<file path="src/rtl/sh_mem_core_port_pkg.sv">
// Shared constants and types for the core-side shared-memory port:
// bus widths, mem_enable encodings, port FSM states and the queued command record.
package sh_mem_core_port_pkg;

  localparam int unsigned ADDR_SIZE    = 12;
  localparam int unsigned REG_SIZE     = 8;
  localparam int unsigned BANK_ID_SIZE = 4;

  localparam logic [1:0] MEM_EN_IDLE = 2'b00;
  localparam logic [1:0] MEM_EN_RD   = 2'b01;
  localparam logic [1:0] MEM_EN_WR   = 2'b10;

  typedef enum logic [1:0] {
    PORT_IDLE  = 2'b00,
    PORT_ISSUE = 2'b01,
    PORT_DRAIN = 2'b10
  } port_state_e;

  typedef struct packed {
    logic                 we;
    logic [ADDR_SIZE-1:0] addr;
    logic [REG_SIZE-1:0]  wdata;
  } cmd_t;

  localparam int unsigned CMD_W = $bits(cmd_t);

  function automatic logic [1:0] mem_en_of(input cmd_t c);
    return c.we ? MEM_EN_WR : MEM_EN_RD;
  endfunction

endpackage

</file>
<file path="src/rtl/sh_mem_core_port_if.sv">
// One core's slice of the shared-memory bus: the core port is the master,
// the bank arbiter is the slave.
interface sh_mem_core_port_if;

  logic [1:0]                               mem_enable;
  logic [sh_mem_core_port_pkg::ADDR_SIZE-1:0] mem_addr;
  logic [sh_mem_core_port_pkg::REG_SIZE-1:0]  mem_wr_data;
  logic [sh_mem_core_port_pkg::REG_SIZE-1:0]  mem_rd_data;
  logic                                     mem_ready;

  modport master (
    output mem_enable, mem_addr, mem_wr_data,
    input  mem_rd_data, mem_ready
  );

  modport slave (
    input  mem_enable, mem_addr, mem_wr_data,
    output mem_rd_data, mem_ready
  );

endinterface

</file>
<file path="src/rtl/sh_mem_core_port_cmd_fifo.sv">
// First-word-fall-through command FIFO; DEPTH must be a power of two so the
// pointers wrap naturally. The count is one bit wider than the pointers.
module sh_mem_core_port_cmd_fifo #(
  parameter int unsigned WIDTH = 21,
  parameter int unsigned DEPTH = 2
) (
  input  logic                     clk,
  input  logic                     reset,
  input  logic                     push,
  input  logic [WIDTH-1:0]         din,
  input  logic                     pop,
  output logic                     full,
  output logic                     empty,
  output logic [$clog2(DEPTH):0]   count,
  output logic [WIDTH-1:0]         head
);

  localparam int unsigned PTR_W = $clog2(DEPTH);
  typedef logic [PTR_W:0] cnt_t;

  logic [WIDTH-1:0] mem [DEPTH];
  logic [PTR_W-1:0] wr_ptr, rd_ptr;
  cnt_t             cnt;
  logic             do_push, do_pop;

  assign full    = (cnt == cnt_t'(DEPTH));
  assign empty   = (cnt == '0);
  assign count   = cnt;
  assign head    = mem[rd_ptr];
  assign do_push = push && !full;
  assign do_pop  = pop && !empty;

  always_ff @(posedge clk) begin
    if (!reset) begin
      wr_ptr <= '0;
      rd_ptr <= '0;
      cnt    <= '0;
    end else begin
      if (do_push) wr_ptr <= wr_ptr + 1'b1;
      if (do_pop)  rd_ptr <= rd_ptr + 1'b1;
      case ({do_push, do_pop})
        2'b10:   cnt <= cnt + 1'b1;
        2'b01:   cnt <= cnt - 1'b1;
        default: cnt <= cnt;
      endcase
    end
  end

  always_ff @(posedge clk) begin
    if (do_push) mem[wr_ptr] <= din;
  end

endmodule

</file>
<file path="src/rtl/sh_mem_core_port.sv">
// Core-side initiator: queues LSU commands and issues them one at a time to
// the shared-memory arbiter, returning load data and flagging starvation.
module sh_mem_core_port
  import sh_mem_core_port_pkg::*;
#(
  parameter int unsigned FIFO_DEPTH     = 2,
  parameter int unsigned TIMEOUT_CYCLES = 255
) (
  input  logic                 clk,
  input  logic                 reset,
  input  logic                 req_valid,
  output logic                 req_ready,
  input  logic                 req_we,
  input  logic [ADDR_SIZE-1:0] req_addr,
  input  logic [REG_SIZE-1:0]  req_wdata,
  output logic                 rsp_valid,
  output logic [REG_SIZE-1:0]  rsp_rdata,
  output logic                 busy,
  output logic                 timeout_err,
  sh_mem_core_port_if.master   mem
);

  localparam int unsigned CNT_W = $clog2(FIFO_DEPTH) + 1;
  localparam logic [7:0]  TMO   = 8'(TIMEOUT_CYCLES);

  port_state_e      state;
  cmd_t             req_cmd, head;
  logic             full, empty, push, pop, issue;
  logic [CNT_W-1:0] fifo_count;
  logic [7:0]       wait_cnt;

  assign req_cmd   = '{we: req_we, addr: req_addr, wdata: req_wdata};
  assign req_ready = !full;
  assign push      = req_valid && !full;
  assign issue     = (state == PORT_ISSUE);
  assign pop       = issue && mem.mem_ready;
  assign busy      = (state != PORT_IDLE) || !empty;

  sh_mem_core_port_cmd_fifo #(
    .WIDTH (CMD_W),
    .DEPTH (FIFO_DEPTH)
  ) u_cmd_fifo (
    .clk   (clk),
    .reset (reset),
    .push  (push),
    .din   (req_cmd),
    .pop   (pop),
    .full  (full),
    .empty (empty),
    .count (fifo_count),
    .head  (head)
  );

  // Bus outputs follow the FIFO head directly so they are stable for the whole ISSUE phase.
  always_comb begin
    mem.mem_enable  = MEM_EN_IDLE;
    mem.mem_addr    = '0;
    mem.mem_wr_data = '0;
    if (issue) begin
      mem.mem_enable = mem_en_of(head);
      mem.mem_addr   = head.addr;
      if (head.we) mem.mem_wr_data = head.wdata;
    end
  end

  always_ff @(posedge clk) begin
    if (!reset) begin
      state       <= PORT_IDLE;
      wait_cnt    <= '0;
      rsp_valid   <= 1'b0;
      rsp_rdata   <= '0;
      timeout_err <= 1'b0;
    end else begin
      rsp_valid <= 1'b0;
      case (state)
        PORT_IDLE: begin
          if (!empty) begin
            state    <= PORT_ISSUE;
            wait_cnt <= '0;
          end
        end
        PORT_ISSUE: begin
          if (mem.mem_ready) begin
            wait_cnt <= '0;
            if (head.we) begin
              // A same-cycle push also leaves work queued, so stay in ISSUE.
              state <= ((fifo_count > CNT_W'(1)) || push) ? PORT_ISSUE : PORT_IDLE;
            end else begin
              rsp_rdata <= mem.mem_rd_data;
              rsp_valid <= 1'b1;
              state     <= PORT_DRAIN;
            end
          end else if (wait_cnt != TMO) begin
            wait_cnt <= wait_cnt + 8'd1;
            if (wait_cnt + 8'd1 == TMO) timeout_err <= 1'b1;
          end
        end
        PORT_DRAIN: begin
          wait_cnt <= '0;
          state    <= empty ? PORT_IDLE : PORT_ISSUE;
        end
        default: state <= PORT_IDLE;
      endcase
    end
  end

endmodule

</file>
<file path="src/flat_wrapper.sv">
// flat-port wrapper written by rule: the top's interface ports become plain ports
module sh_mem_core_port_flat import sh_mem_core_port_pkg::*;
#(
  parameter int unsigned FIFO_DEPTH     = 2,
  parameter int unsigned TIMEOUT_CYCLES = 255
)
  (clk, reset, req_valid, req_ready, req_we, req_addr, req_wdata, rsp_valid, rsp_rdata, busy, timeout_err, mem_mem_enable, mem_mem_addr, mem_mem_wr_data, mem_mem_rd_data, mem_mem_ready);
  sh_mem_core_port_if mem_i ();
  input  logic clk;
  input  logic reset;
  input  logic req_valid;
  output logic req_ready;
  input  logic req_we;
  input  logic [ADDR_SIZE-1:0] req_addr;
  input  logic [REG_SIZE-1:0] req_wdata;
  output logic rsp_valid;
  output logic [REG_SIZE-1:0] rsp_rdata;
  output logic busy;
  output logic timeout_err;
  output wire logic [$bits(mem_i.mem_enable)-1:0] mem_mem_enable;
  output wire logic [$bits(mem_i.mem_addr)-1:0] mem_mem_addr;
  output wire logic [$bits(mem_i.mem_wr_data)-1:0] mem_mem_wr_data;
  input wire logic [$bits(mem_i.mem_rd_data)-1:0] mem_mem_rd_data;
  input wire logic [$bits(mem_i.mem_ready)-1:0] mem_mem_ready;
  assign mem_mem_enable = mem_i.mem_enable;
  assign mem_mem_addr = mem_i.mem_addr;
  assign mem_mem_wr_data = mem_i.mem_wr_data;
  assign mem_i.mem_rd_data = mem_mem_rd_data;
  assign mem_i.mem_ready = mem_mem_ready;
  sh_mem_core_port #(.FIFO_DEPTH(FIFO_DEPTH), .TIMEOUT_CYCLES(TIMEOUT_CYCLES)) u_core (.clk(clk), .reset(reset), .req_valid(req_valid), .req_ready(req_ready), .req_we(req_we), .req_addr(req_addr), .req_wdata(req_wdata), .rsp_valid(rsp_valid), .rsp_rdata(rsp_rdata), .busy(busy), .timeout_err(timeout_err), .mem(mem_i));
endmodule
</file>
<file path="config.mk">
export PLATFORM = asap7
export DESIGN_NAME = sh_mem_core_port_flat
export DESIGN_NICKNAME = d
export VERILOG_FILES = /design/src/rtl/sh_mem_core_port_pkg.sv /design/src/rtl/sh_mem_core_port_if.sv /design/src/rtl/sh_mem_core_port_cmd_fifo.sv /design/src/rtl/sh_mem_core_port.sv /design/src/flat_wrapper.sv
export SDC_FILE = /design/constraint.sdc
export NUM_CORES = 1
export LEC_CHECK = 0
export BUFFER_PORTS_ARGS = -buffer_cell BUFx2_ASAP7_75t_R
export CORE_MARGIN = 1.2
export CORE_UTILIZATION = 56
export CORNER = BC
export DETAILED_ROUTE_END_ITERATION = 16
export GPL_ROUTABILITY_DRIVEN = 1
export PLACE_DENSITY = 0.82
export SYNTH_ARGS = -nofsm -noshare
export SYNTH_HDL_FRONTEND = slang
export SYNTH_SLANG_ARGS = --single-unit
</file>
<file path="constraint.sdc">
# times in ps, capacitances in fF
create_clock -name clk -period 270 [get_ports clk]
set_clock_uncertainty 15 [all_clocks]
set_input_delay 54 -clock clk [delete_from_list [all_inputs] [get_ports clk]]
set_output_delay 54 -clock clk [all_outputs]
set_load 1 [all_outputs]
</file>
After elaboration in Yosys (flattened, before gate mapping):

Memories as Yosys holds them, arrays and structs flattened. A register that Yosys moved wholly into a read port is not among the register bits.
Index checks and enable logic that the tools add are counted.

* register bits: 24
* RAM bits: 42
* input port bits: 33
* output and inout bits: 34
* logic and storage cells: 66
* memories kept: 1

Memories
* u_core.u_cmd_fifo.mem: depth 2, bits a word 21, rd ports 1, clocked after memory_dff 1, write ports 1, line sh_mem_core_port_cmd_fifo.sv:21 `logic [WIDTH-1:0] mem [DEPTH];`

* add/subtract/negate cells: 5
* $lt $le $gt $ge: 1
* equality and inequality tests: 10
* muxes and demuxes: 21
* bitwise operators: 2
* reductions and logical operators: 18

Operators by type and width (count)
* two-way mux 8 bit: 5
* case mux 8 bit (3 select lines): 1
* two-way mux 12 bit: 1
* two-way mux 2 bit: 5
* AND reduction 3 bit: 3
* adder 8 x 1 -> 8 bit (second input constant): 1
* equality test 8 bit (second input constant): 1
* inequality test 8 bit (second input constant): 1
* two-way mux 1 bit: 7
* equality test 2 bit (second input constant): 3
* case mux 2 bit (3 select lines): 1
* equality test 2 x 1 -> 1 bit (second input constant): 2
* logical AND 1 bit: 4
* zero test 2 bit: 2
* inequality test 2 bit (second input constant): 2
* case mux 2 bit (2 select lines): 1
* AND reduction 4 bit: 1
* nonzero test 2 bit: 2
* inequality test 3 bit (second input constant): 1
* nonzero test 3 bit: 1
* adder 1 bit (second input constant): 2
* adder 2 x 1 -> 2 bit (second input constant): 1
* > comparator 2 x 1 -> 1 bit (second input constant): 1
* zero test 1 bit: 2
* 4 further kinds: 6

Longest topological paths before layout:

Gate-level depths: netlist of the first run.

* depth after elaboration: 8
* depth in mapped cells: 6
* mapped depth without buffers: 4

By module:

A second synthesis of the first run with hierarchy kept.

* cell total of the unflattened synthesis: 380
* area total of the unflattened synthesis: 47.910 µm²

By module, submodules not included
* sh_mem_core_port_cmd_fifo: instances 1, cells an instance 235, area an instance 30.968 µm², sequential area each 13.705 µm²
* sh_mem_core_port: instances 1, cells an instance 145, area an instance 16.942 µm², sequential area each 5.832 µm²

Worst setup path before layout of the first run:

No wires, ideal clock.

* path type: register to output
* start point: register u_core.state[0]
* end point: output mem_mem_wr_data[0]
* arrival time: 141.8 ps
* data required time: 201.0 ps
* slack: 59.2 ps
* cell stages (with the launch flop): 5
* path buffers: 0
* cells stage by stage: DFFHQNx1 -> INVx1 -> NAND2x1 -> NOR2x1 -> OA211x2

* longest elaborated chain between the ends: 2

RTL lines
* start: declaration: line sh_mem_core_port.sv:26 `port_state_e state;`
* start signal: assignment: line sh_mem_core_port.sv:87 `state <= ((fifo_count > CNT_W'(1)) || push) ? PORT_ISSUE : PORT_IDLE;`
* start signal: assignment: line sh_mem_core_port.sv:100 `state <= empty ? PORT_IDLE : PORT_ISSUE;`
* equality test 2 x 1 -> 1 bit: line sh_mem_core_port.sv:35 `assign issue = (state == PORT_ISSUE);`
* two-way mux 8 bit: line sh_mem_core_port.sv:59 `if (issue) begin`
* end: declaration: line flat_wrapper.sv:22 `output wire logic [$bits(mem_i.mem_wr_data)-1:0] mem_mem_wr_data;`

Every way passes these cells.

Worst setup path after layout of the first run:

* start point: register u_core.state[0]
* end point: output mem_mem_wr_data[5]

The elaborated chain is that of the path after synthesis.

==> flow_metrics.env, run 1 <==
export IMPL_numCtsBuffers=9
export IMPL_syn_nets=390
export IMPL_clock_latency_ps=45
export IMPL_setup_ws_ps=7.946
export IMPL_swShare_pct=28.98
export IMPL_clkPwrFrac_pct=23.5
export IMPL_tritoncts="built"
export IMPL_diodes=0
export IMPL_drc=0
export IMPL_rr_worst_depth=5
export IMPL_grt_pass1_wl_mm=1.300
export IMPL_ys_ff_latch=67
export IMPL_layout_min_cycle_time_ps=262.1
export IMPL_hold_buffers=0
export IMPL_seq_power_share_pct=52.7
export IMPL_hold_path_depth=2
export IMPL_vdd_ir_drop_worst_v=0.004413
export IMPL_tns_ps=0
export IMPL_fin_util_pct=67.95
export IMPL_syn2layout_area_growth_pct=15.93
export IMPL_dieHeight_um=11.35
export IMPL_holdPathEnd="u_core.u_cmd_fifo.mem[1][7]"
export IMPL_nets=452
export IMPL_gr_usage_all_layers_pct=7.773
export IMPL_r2r_setup_slack_ps=62
export IMPL_h_tree_depth=3
export IMPL_min_delay_start="req_wdata[7]"
export IMPL_grt_max_degree=31
export IMPL_routed_via_density=6.615
export IMPL_rows=32
export IMPL_path_cells="INVx1 > NAND2x1 > NOR2x2 > OA211x2 > BUFx2"
export IMPL_critPathRequiredTime_ps=201
export IMPL_worst_setup_path_type="flip-flop to primary output"
export IMPL_ys_seq_area_share_pct=43.56
export IMPL_pre_cts_ws_ps=32.11
export IMPL_layout_common_cells="76 x BUFx2, 65 x DFFHQNx1, 55 x AO21x1"
export IMPL_syn_mean_instance_area_um2=0.1256
export IMPL_hold_class="input pin to flip-flop"
export IMPL_worst_path_max_delay_cell="DFFHQNx2"
export IMPL_dieArea_um2=128.8
export IMPL_async_flop_share_pct=0
export IMPL_setup_viol=0
export IMPL_finalCritPeriodShare_pct=97.06
export IMPL_fillCellCount=415
export IMPL_slew_headroom_pct=83.35
export IMPL_power_switching_w=0.0002929
export IMPL_final_common_cell="BUFx2"
export IMPL_synthFlopType="DFFHQNx1"
export IMPL_syn_instance_count=357
export IMPL_routed_wl_m4_um=92
export IMPL_startpoint_type="flip-flop"
export IMPL_max_freq_mhz=3816
export IMPL_power_frac_comb_pct=23.8
export IMPL_tightest_slew_ps=53.29
export IMPL_netlist_cell_type_count=29
export IMPL_finalHoldViolCount=0
export IMPL_power_density_nw_per_um2=19440
export IMPL_p_leak_nw=32.61
export IMPL_critPathMaxStageDelay_ps=44
export IMPL_status="completed"
export IMPL_grt_pass1_vias=3036
export IMPL_dr_wl_m3_um=370
export IMPL_hpwlAfterDp_um=568.7
export IMPL_coreArea_um2=76.52
export IMPL_drtIter0Drc=107
export IMPL_critPathArrivalTime_ps=193
export IMPL_cts_root_buf="BUFx2"
export IMPL_worst_setup_hold_path_clk_slew_ps=24
export IMPL_start_util_pct=58.61
export IMPL_wl_per_cell_um=1.632
export IMPL_cts_sinks=67
export IMPL_cts_buffer_depth=2
export IMPL_grt_overflow=0
export IMPL_wl_m2_um=299
export IMPL_vias=3215
export IMPL_maxSlewViolCount=0
export IMPL_rr_endpoint="u_core.u_cmd_fifo.mem[1][20]"
export IMPL_power_internal_w=0.0007177
export IMPL_crit_fanout=9
export IMPL_route_antenna_remaining_nets=0
export IMPL_yosys_warnings=1
export IMPL_regToRegStartpoint="u_core.u_cmd_fifo.count[0]"
export IMPL_die_x_um=11.35
export IMPL_maxCapViolCount=0
export IMPL_syn_cell_area_um2=44.85
export IMPL_port_buffers=66
export IMPL_io_pins=67
export IMPL_critPathCaptureType="primary output"
export IMPL_place_congestion=0.5302
export IMPL_layout_drive_gt1_share_pct=37.44
export IMPL_drt_wl_total_um=793
export IMPL_drtPass1Iterations=2
-- sequential cells by signal, indices dropped and copies added, names as in the netlist, named ones only --
register                  count
u_core.rsp_valid              1
u_core.rsp_rdata              8
u_core.u_cmd_fifo.rd_ptr      1
u_core.timeout_err            1
u_core.wait_cnt               8
u_core.state                  2
u_core.u_cmd_fifo.count       2
u_core.u_cmd_fifo.mem        42
u_core.u_cmd_fifo.wr_ptr      1
-- final cells by class --
class	count	area (um^2)	share of cell area [%]
Timing Repair Buffer	72	5.453	10.49
Multi-Input combinational cell	220	21.58	41.50
Sequential cell	67	19.57	37.63
Clock buffer	13	1.312	2.524
Inverter	49	2.143	4.122
Tap cell	64	1.866	3.589
Clock inverter	1	0.07290	0.1402
-- cells in the mapped netlist (all sizes together) (2+ instances only) --
cell | n | area share, %
OR2 | 3 | 0.78
AO21 | 55 | 11
OA21 | 11 | 2.5
INV | 49 | 4.8
AND3 | 6 | 1.2
NOR2 | 48 | 9.4
BUF | 21 | 3.7
OR4 | 2 | 0.49
NAND2 | 24 | 4.7
OA211 | 38 | 9.9
AND4 | 3 | 0.68
DFFHQN | 67 | 44
OR5 | 3 | 0.81
AOI21 | 5 | 1.3
AND2 | 9 | 1.8
OR3 | 7 | 1.6
-- power groups by stage --
stage	Combinational, W	Clock (W)	Sequential (W)
floorplan	0.000197	0	0.000544
global placement	0.000234	0	0.000548
detailed placement	0.000237	0	0.000549
CTS	0.000241	0.000238	0.000533
global route	0.000253	0.000251	0.000538
finish	0.000240	0.000237	0.000533
-- through the flow --
step                hold WS (ps)  std cells  cell area [um^2]  total power (W)
floorplan                  24.28        357             44.85        0.0007415
global placement           26.23        471             50.43        0.0007823
detailed placement         26.77        471             50.43        0.0007854
CTS                        5.767        486             51.98         0.001013
global route               2.521        486             51.99         0.001042
finish                     5.789        486             51.99         0.001011
-- how the worst max path moves through the flow --
| stage | endpoint | startpoint |
|---|---|---|
| 2_1_floorplan | mem_mem_wr_data[0] | u_core.state[0] |
| 3_3_place_gp | mem_mem_wr_data[5] | u_core.state[0] |
| 3_5_place_dp | mem_mem_wr_data[5] | u_core.state[0] |
| 4_1_cts | mem_mem_wr_data[5] | u_core.state[1] |
| 5_1_grt | mem_mem_wr_data[5] | u_core.state[0] |
| 6_report | mem_mem_wr_data[5] | u_core.state[0] |
-- critical path, delay by kind of cell, from the launching register on --
family | cells | cell delay, ps
AO/OA/AOI/OAI | 1 | 30
AND/OR/NAND/NOR | 2 | 41
flip-flops | 1 | 44
buffers and inverters | 2 | 32
-- logic make-up after synthesis --
family / after synthesis / share of synthesized area (%)
AO/OA/AOI/OAI: 114 / 26.30
buffers and inverters: 70 / 8.453
AND/OR/NAND/NOR: 106 / 21.68
flip-flops: 67 / 43.56
-- per-layer routing --
metal	part of all wire (%)	global-route usage (%)
M2	38	17.07
M6	0	0
M3	47	14.59
M4	12	3.863
M5	3.9	2.612
M7	0	0
-- timing repair --
item                       CTS  global route
setup endpoints to repair   20             8
setup buffers                1             0
gates resized for setup      2             1
pin swaps                    1             2
No activity file was read; power rests on OpenSTA's default activity.
==> inputs of run 2 (changes only) <==
MAX_ROUTING_LAYER = M5   (was unset)
==> run 2 against run 1 <==
  * Wire length up 1.1%
  * Sequential power about the same
  * Critical path depth unchanged
  * Via count is 1.2% higher
  * Design area is 2.1% higher
  * Maximum frequency up 2.2%
  * Register-to-register slack improved by 3 ps
  * Cell count grew 0.62%
  * Setup slack improved by 5.5 ps
  * Count of clock-buffer cells in the layout rose by 3
==> flow_metrics.env, run 2 (same netlist as run 1, synthesis figures left out) <==
export IMPL_status="completed"
export IMPL_grt_max_degree=31
export IMPL_die_x_um=11.35
export IMPL_cts_sinks=67
export IMPL_place_congestion=0.5693
export IMPL_start_util_pct=58.61
export IMPL_routed_via_density=6.650
export IMPL_grt_overflow=0
export IMPL_rr_endpoint="u_core.u_cmd_fifo.mem[1][20]"
export IMPL_cts_root_buf="BUFx2"
export IMPL_rr_worst_depth=5
export IMPL_worst_setup_hold_path_clk_slew_ps=26
export IMPL_finalHoldViolCount=0
export IMPL_layout_common_cells="77 x BUFx2, 65 x DFFHQNx1, 55 x AO21x1"
export IMPL_hpwlAfterDp_um=569.7
export IMPL_top_register="u_core.u_cmd_fifo.mem"
export IMPL_setup_viol=0
export IMPL_slew_headroom_pct=83.13
export IMPL_h_tree_depth=3
export IMPL_finalCritPeriodShare_pct=95.01
export IMPL_drc=0
export IMPL_hold_buffers=0
export IMPL_route_antenna_remaining_nets=0
export IMPL_vias=3252
export IMPL_design_area_um2=53.09
export IMPL_worst_path_max_delay_cell="DFFHQNx2"
export IMPL_top_regs="u_core.u_cmd_fifo.mem: 42 flops, u_core.rsp_rdata: 8 flops, u_core.wait_cnt: 8 flops"
export IMPL_drtIter0Drc=92
export IMPL_nets=453
export IMPL_port_buffers=66
export IMPL_power_frac_comb_pct=21.2
export IMPL_grt_pass1_vias=3088
export IMPL_startpoint_type="flip-flop"
export IMPL_regToRegStartpoint="u_core.u_cmd_fifo.count[0]"
export IMPL_gr_usage_all_layers_pct=10.25
export IMPL_tightest_slew_ps=53.99
export IMPL_drt_wl_total_um=802
export IMPL_placed_area_um2=50.43
export IMPL_clock_latency_ps=46
export IMPL_tritoncts="built"
export IMPL_p_leak_nw=33.83
export IMPL_path_cells="INVx2 > NAND2x1 > NOR2x2 > OA211x2 > BUFx2"
export IMPL_holdPathEnd="u_core.u_cmd_fifo.mem[1][7]"
export IMPL_diodes=0
export IMPL_critPathArrivalTime_ps=188
export IMPL_critPathMaxStageDelay_ps=47
export IMPL_dieHeight_um=11.35
export IMPL_min_delay_start="req_wdata[7]"
export IMPL_drtPass1Iterations=4
export IMPL_layout_drive_gt1_share_pct=38.12
export IMPL_maxSlewViolCount=0
export IMPL_swShare_pct=26.69
export IMPL_vdd_ir_drop_worst_v=0.005220
export IMPL_power_internal_w=0.0008348
export IMPL_grt_pass1_wl_mm=1.315
export IMPL_layout_min_cycle_time_ps=256.5
export IMPL_power_density_nw_per_um2=21450
export IMPL_final_common_cell="BUFx2"
export IMPL_wl_per_cell_um=1.640
export IMPL_dieArea_um2=128.8
export IMPL_seq_power_share_pct=46.9
export IMPL_cts_buffer_depth=2
export IMPL_worst_setup_path_type="flip-flop to primary output"
export IMPL_largest_reg_flops=42
export IMPL_numCtsBuffers=9
export IMPL_cp_startpoint="u_core.state[0]"
export IMPL_maxCapViolCount=0
export IMPL_rows=32
export IMPL_max_freq_mhz=3898
export IMPL_clkPwrFrac_pct=32.0
export IMPL_r2r_setup_slack_ps=66
export IMPL_syn2layout_area_growth_pct=18.37
export IMPL_critPathCaptureType="primary output"
export IMPL_power_switching_w=0.0003039
export IMPL_tns_ps=0
export IMPL_io_pins=67
export IMPL_crit_fanout=9
export IMPL_hold_class="input pin to flip-flop"
export IMPL_coreArea_um2=76.52
export IMPL_critPathRequiredTime_ps=201
export IMPL_fillCellCount=431
export IMPL_rsz0062_at_grt="no"
export IMPL_hold_path_depth=2
-- run 2: changes by cell type in the layout (fill, tap and decap cells not counted) --
cell    delta
BUFx12     +1
INVx2      +1
BUFx3      +1
BUFx2      +1
BUFx24     +2
INVx1      -1
INVx3      -1
BUFx4f     -1
-- run 2: worst max path at each step --
stage | end | slack (ps) | depth (start not counted)
after global routing | mem_mem_wr_data[7] | 5 | 5
after global placement | mem_mem_wr_data[7] | 35 | 5
final | mem_mem_wr_data[7] | 13 | 5
after detailed placement | mem_mem_wr_data[7] | 32 | 5
after floorplan | mem_mem_wr_data[0] | 59 | 4
after CTS | mem_mem_wr_data[7] | 1 | 5
-- run 2: cell type report --
| cell class | instances | area (um^2) | share of cell area (%) |
|---|---|---|---|
| well taps | 64 | 1.866 | 3.516 |
| multi-input cells | 220 | 21.58 | 40.65 |
| repair buffers | 73 | 5.540 | 10.44 |
| flip-flops and latches | 67 | 19.57 | 36.86 |
| inverters | 49 | 2.158 | 4.065 |
| clock buffers | 16 | 2.377 | 4.477 |
-- run 2: per-layer routing --
layer	vias up	wire length (um)	track usage, %
M1	1323	-	-
M2	1723	325	17.45
M3	167	371	14.88
M4	39	72	3.097
M5	0	33	3.175
M6	0	0	-
M7	-	0	-
-- run 2: power by group through the flow --
stage               logic (W)  clock network (W)  registers [W]
floorplan            0.000197                  0       0.000544
global placement     0.000234                  0       0.000548
detailed placement   0.000237                  0       0.000549
CTS                  0.000239           0.000365       0.000535
global route         0.000254           0.000379       0.000538
finish               0.000241           0.000364       0.000534
-- run 2: per-stage QoR --
step	cells	utilization, %	setup WS [ps]	power [W]	hold slack, ps
after CTS	487	69.13	1.171	0.001139	3.872
after floorplan	357	-	59.18	0.0007415	24.28
after global placement	471	65.91	34.69	0.0007822	26.25
after detailed placement	471	65.91	32.22	0.0007858	26.89
final	489	69.38	13.47	0.001139	4.454
after global routing	489	69.38	5.424	0.001171	1.322
-- run 2: repair_timing --
| action | CTS | global route |
|---|---|---|
| resized for setup | 3 | 1 |
| cloned | 0 | 0 |
| pin swaps | 1 | 0 |
| endpoints found under the setup margin | 20 | 11 |
| setup buffers | 0 | 2 |
-- run 2: worst max-delay path, delay by kind of cell (launching register included) --
family                 cells  cell delay [ps]
buffers and inverters      2               27
flip-flops                 1               47
AND/OR/NAND/NOR            2               37
AO/OA/AOI/OAI              1               30
==> inputs of run 3 (changes only) <==
RECOVER_POWER = 25   (was unset)
==> run 3 against run 2 <==
  * Wire length is the same
  * Sequential power is essentially flat
  * Sequential share of layout area is essentially flat
  * Combinational power is essentially flat
  * Maximum frequency is essentially flat
  * Cell count is the same
  * Core utilization is essentially flat
  * Count of clock-buffer cells in the layout is the same
  * Setup slack is essentially flat
  * Critical path type unchanged
  * Largest power group unchanged
==> flow_metrics.env, run 3 (same netlist as run 1, synthesis figures left out) <==
export IMPL_die_x_um=11.35
export IMPL_tightest_slew_ps=91.88
export IMPL_rows=32
export IMPL_grt_overflow=0
export IMPL_layout_common_cells="78 x BUFx2, 65 x DFFHQNx1, 55 x AO21x1"
export IMPL_crit_fanout=9
export IMPL_status="completed"
export IMPL_slew_headroom_pct=71.29
export IMPL_critPathArrivalTime_ps=188
export IMPL_p_leak_nw=33.76
export IMPL_grt_max_degree=31
export IMPL_grt_pass1_wl_mm=1.315
export IMPL_place_inst=471
export IMPL_layout_min_cycle_time_ps=256.5
export IMPL_drc=0
export IMPL_gr_usage_all_layers_pct=10.25
export IMPL_dieHeight_um=11.35
export IMPL_coreArea_um2=76.52
export IMPL_vias=3252
export IMPL_fillCellCount=432
export IMPL_cts_buffer_depth=2
export IMPL_fin_util_pct=69.34
export IMPL_setup_viol=0
export IMPL_top_regs="u_core.u_cmd_fifo.mem: 42 flops, u_core.rsp_rdata: 8 flops, u_core.wait_cnt: 8 flops"
export IMPL_power_density_nw_per_um2=21460
export IMPL_vdd_ir_drop_worst_v=0.005205
export IMPL_hpwlAfterDp_um=569.7
export IMPL_worst_setup_path_type="flip-flop to primary output"
export IMPL_design_area_um2=53.06
export IMPL_finalCritPeriodShare_pct=95.00
export IMPL_tritoncts="built"
export IMPL_dieArea_um2=128.8
export IMPL_finalHoldViolCount=0
export IMPL_cts_sinks=67
export IMPL_numCtsBuffers=9
export IMPL_route_antenna_remaining_nets=0
export IMPL_drtPass1Iterations=4
export IMPL_final_cells=489
export IMPL_layout_drive_gt1_share_pct=37.88
export IMPL_grt_pass1_vias=3088
export IMPL_critPathRequiredTime_ps=201
export IMPL_final_common_cell="BUFx2"
export IMPL_port_buffers=66
export IMPL_syn2layout_area_growth_pct=18.30
export IMPL_top_register="u_core.u_cmd_fifo.mem"
export IMPL_tns_ps=0
export IMPL_maxSlewViolCount=0
export IMPL_hold_class="input pin to flip-flop"
export IMPL_place_congestion=0.5693
export IMPL_nets=453
export IMPL_worst_setup_hold_path_clk_slew_ps=26
export IMPL_hold_buffers=0
export IMPL_h_tree_depth=3
export IMPL_timing_hold_ws_ps=4.454
export IMPL_critPathCaptureType="primary output"
export IMPL_drtIter0Drc=92
export IMPL_startpoint_type="flip-flop"
export IMPL_placed_area_um2=50.43
export IMPL_start_util_pct=58.61
export IMPL_drt_wl_total_um=802
export IMPL_wl_per_cell_um=1.640
export IMPL_maxCapViolCount=0
export IMPL_diodes=0
export IMPL_clock_latency_ps=46
export IMPL_max_freq_mhz=3899
export IMPL_routed_via_density=6.650
export IMPL_io_pins=67
export IMPL_largest_reg_flops=42
export IMPL_cts_root_buf="BUFx2"
export IMPL_r2r_setup_slack_ps=66
export IMPL_rsz0062_at_grt="no"
-- run 3: report_power, final --
part | switching (W) | total, W | internal, W
sequential | 0.0000540 | 0.000534 | 0.000480
combinational | 0.000112 | 0.000241 | 0.000129
clock | 0.000138 | 0.000364 | 0.000226
total | 0.000304 | 0.00114 | 0.000835
-- run 3: cell type report --
type                       count  area (um^2)  share of cell area, %
inverter                      49        2.158                  4.067
sequential                    67        19.57                  36.88
tap                           64        1.866                  3.517
clock buffer                  16        2.377                  4.479
multi-input combinational    220        21.56                  40.64
timing repair buffer          73        5.526                  10.41
-- run 3: final timing paths --
kind,start,endpoint,cells past startpoint
max,u_core.state[0],mem_mem_wr_data[7],5
max reg2reg,u_core.u_cmd_fifo.count[0],u_core.u_cmd_fifo.mem[1][20],5
min reg2reg,u_core.wait_cnt[6],u_core.wait_cnt[6],1
min,req_wdata[7],u_core.u_cmd_fifo.mem[1][7],2
-- run 3: critical path, cell delays in order, from the launching register on --
cell and delay (ps):
DFFHQNx2 47, INVx2 12, NAND2x1 18, NOR2x2 19, OA211x2 30, BUFx2 14
-- run 3: stage by stage --
step / worst slack (ps) / power [W]
floorplan: 59.18 / 0.0007415
global placement: 34.69 / 0.0007822
detailed placement: 32.22 / 0.0007858
CTS: 1.171 / 0.001139
global route: 5.456 / 0.001171
finish: 13.50 / 0.001139
-- run 3: per-layer routing --
metal  GRT usage [%]  routed length [um]
M2             17.45                 325
M3             14.88                 371
M4             3.097                  72
M5             3.175                  33
M6                 -                   0
M7                 -                   0
-- run 3: repair_timing --
| action | CTS | global route |
|---|---|---|
| pin swaps | 1 | 0 |
| setup endpoints to repair | 20 | 11 |
| setup buffers | 0 | 2 |
| gates resized for setup | 3 | 1 |
| endpoints found under the hold margin | 0 | 0 |
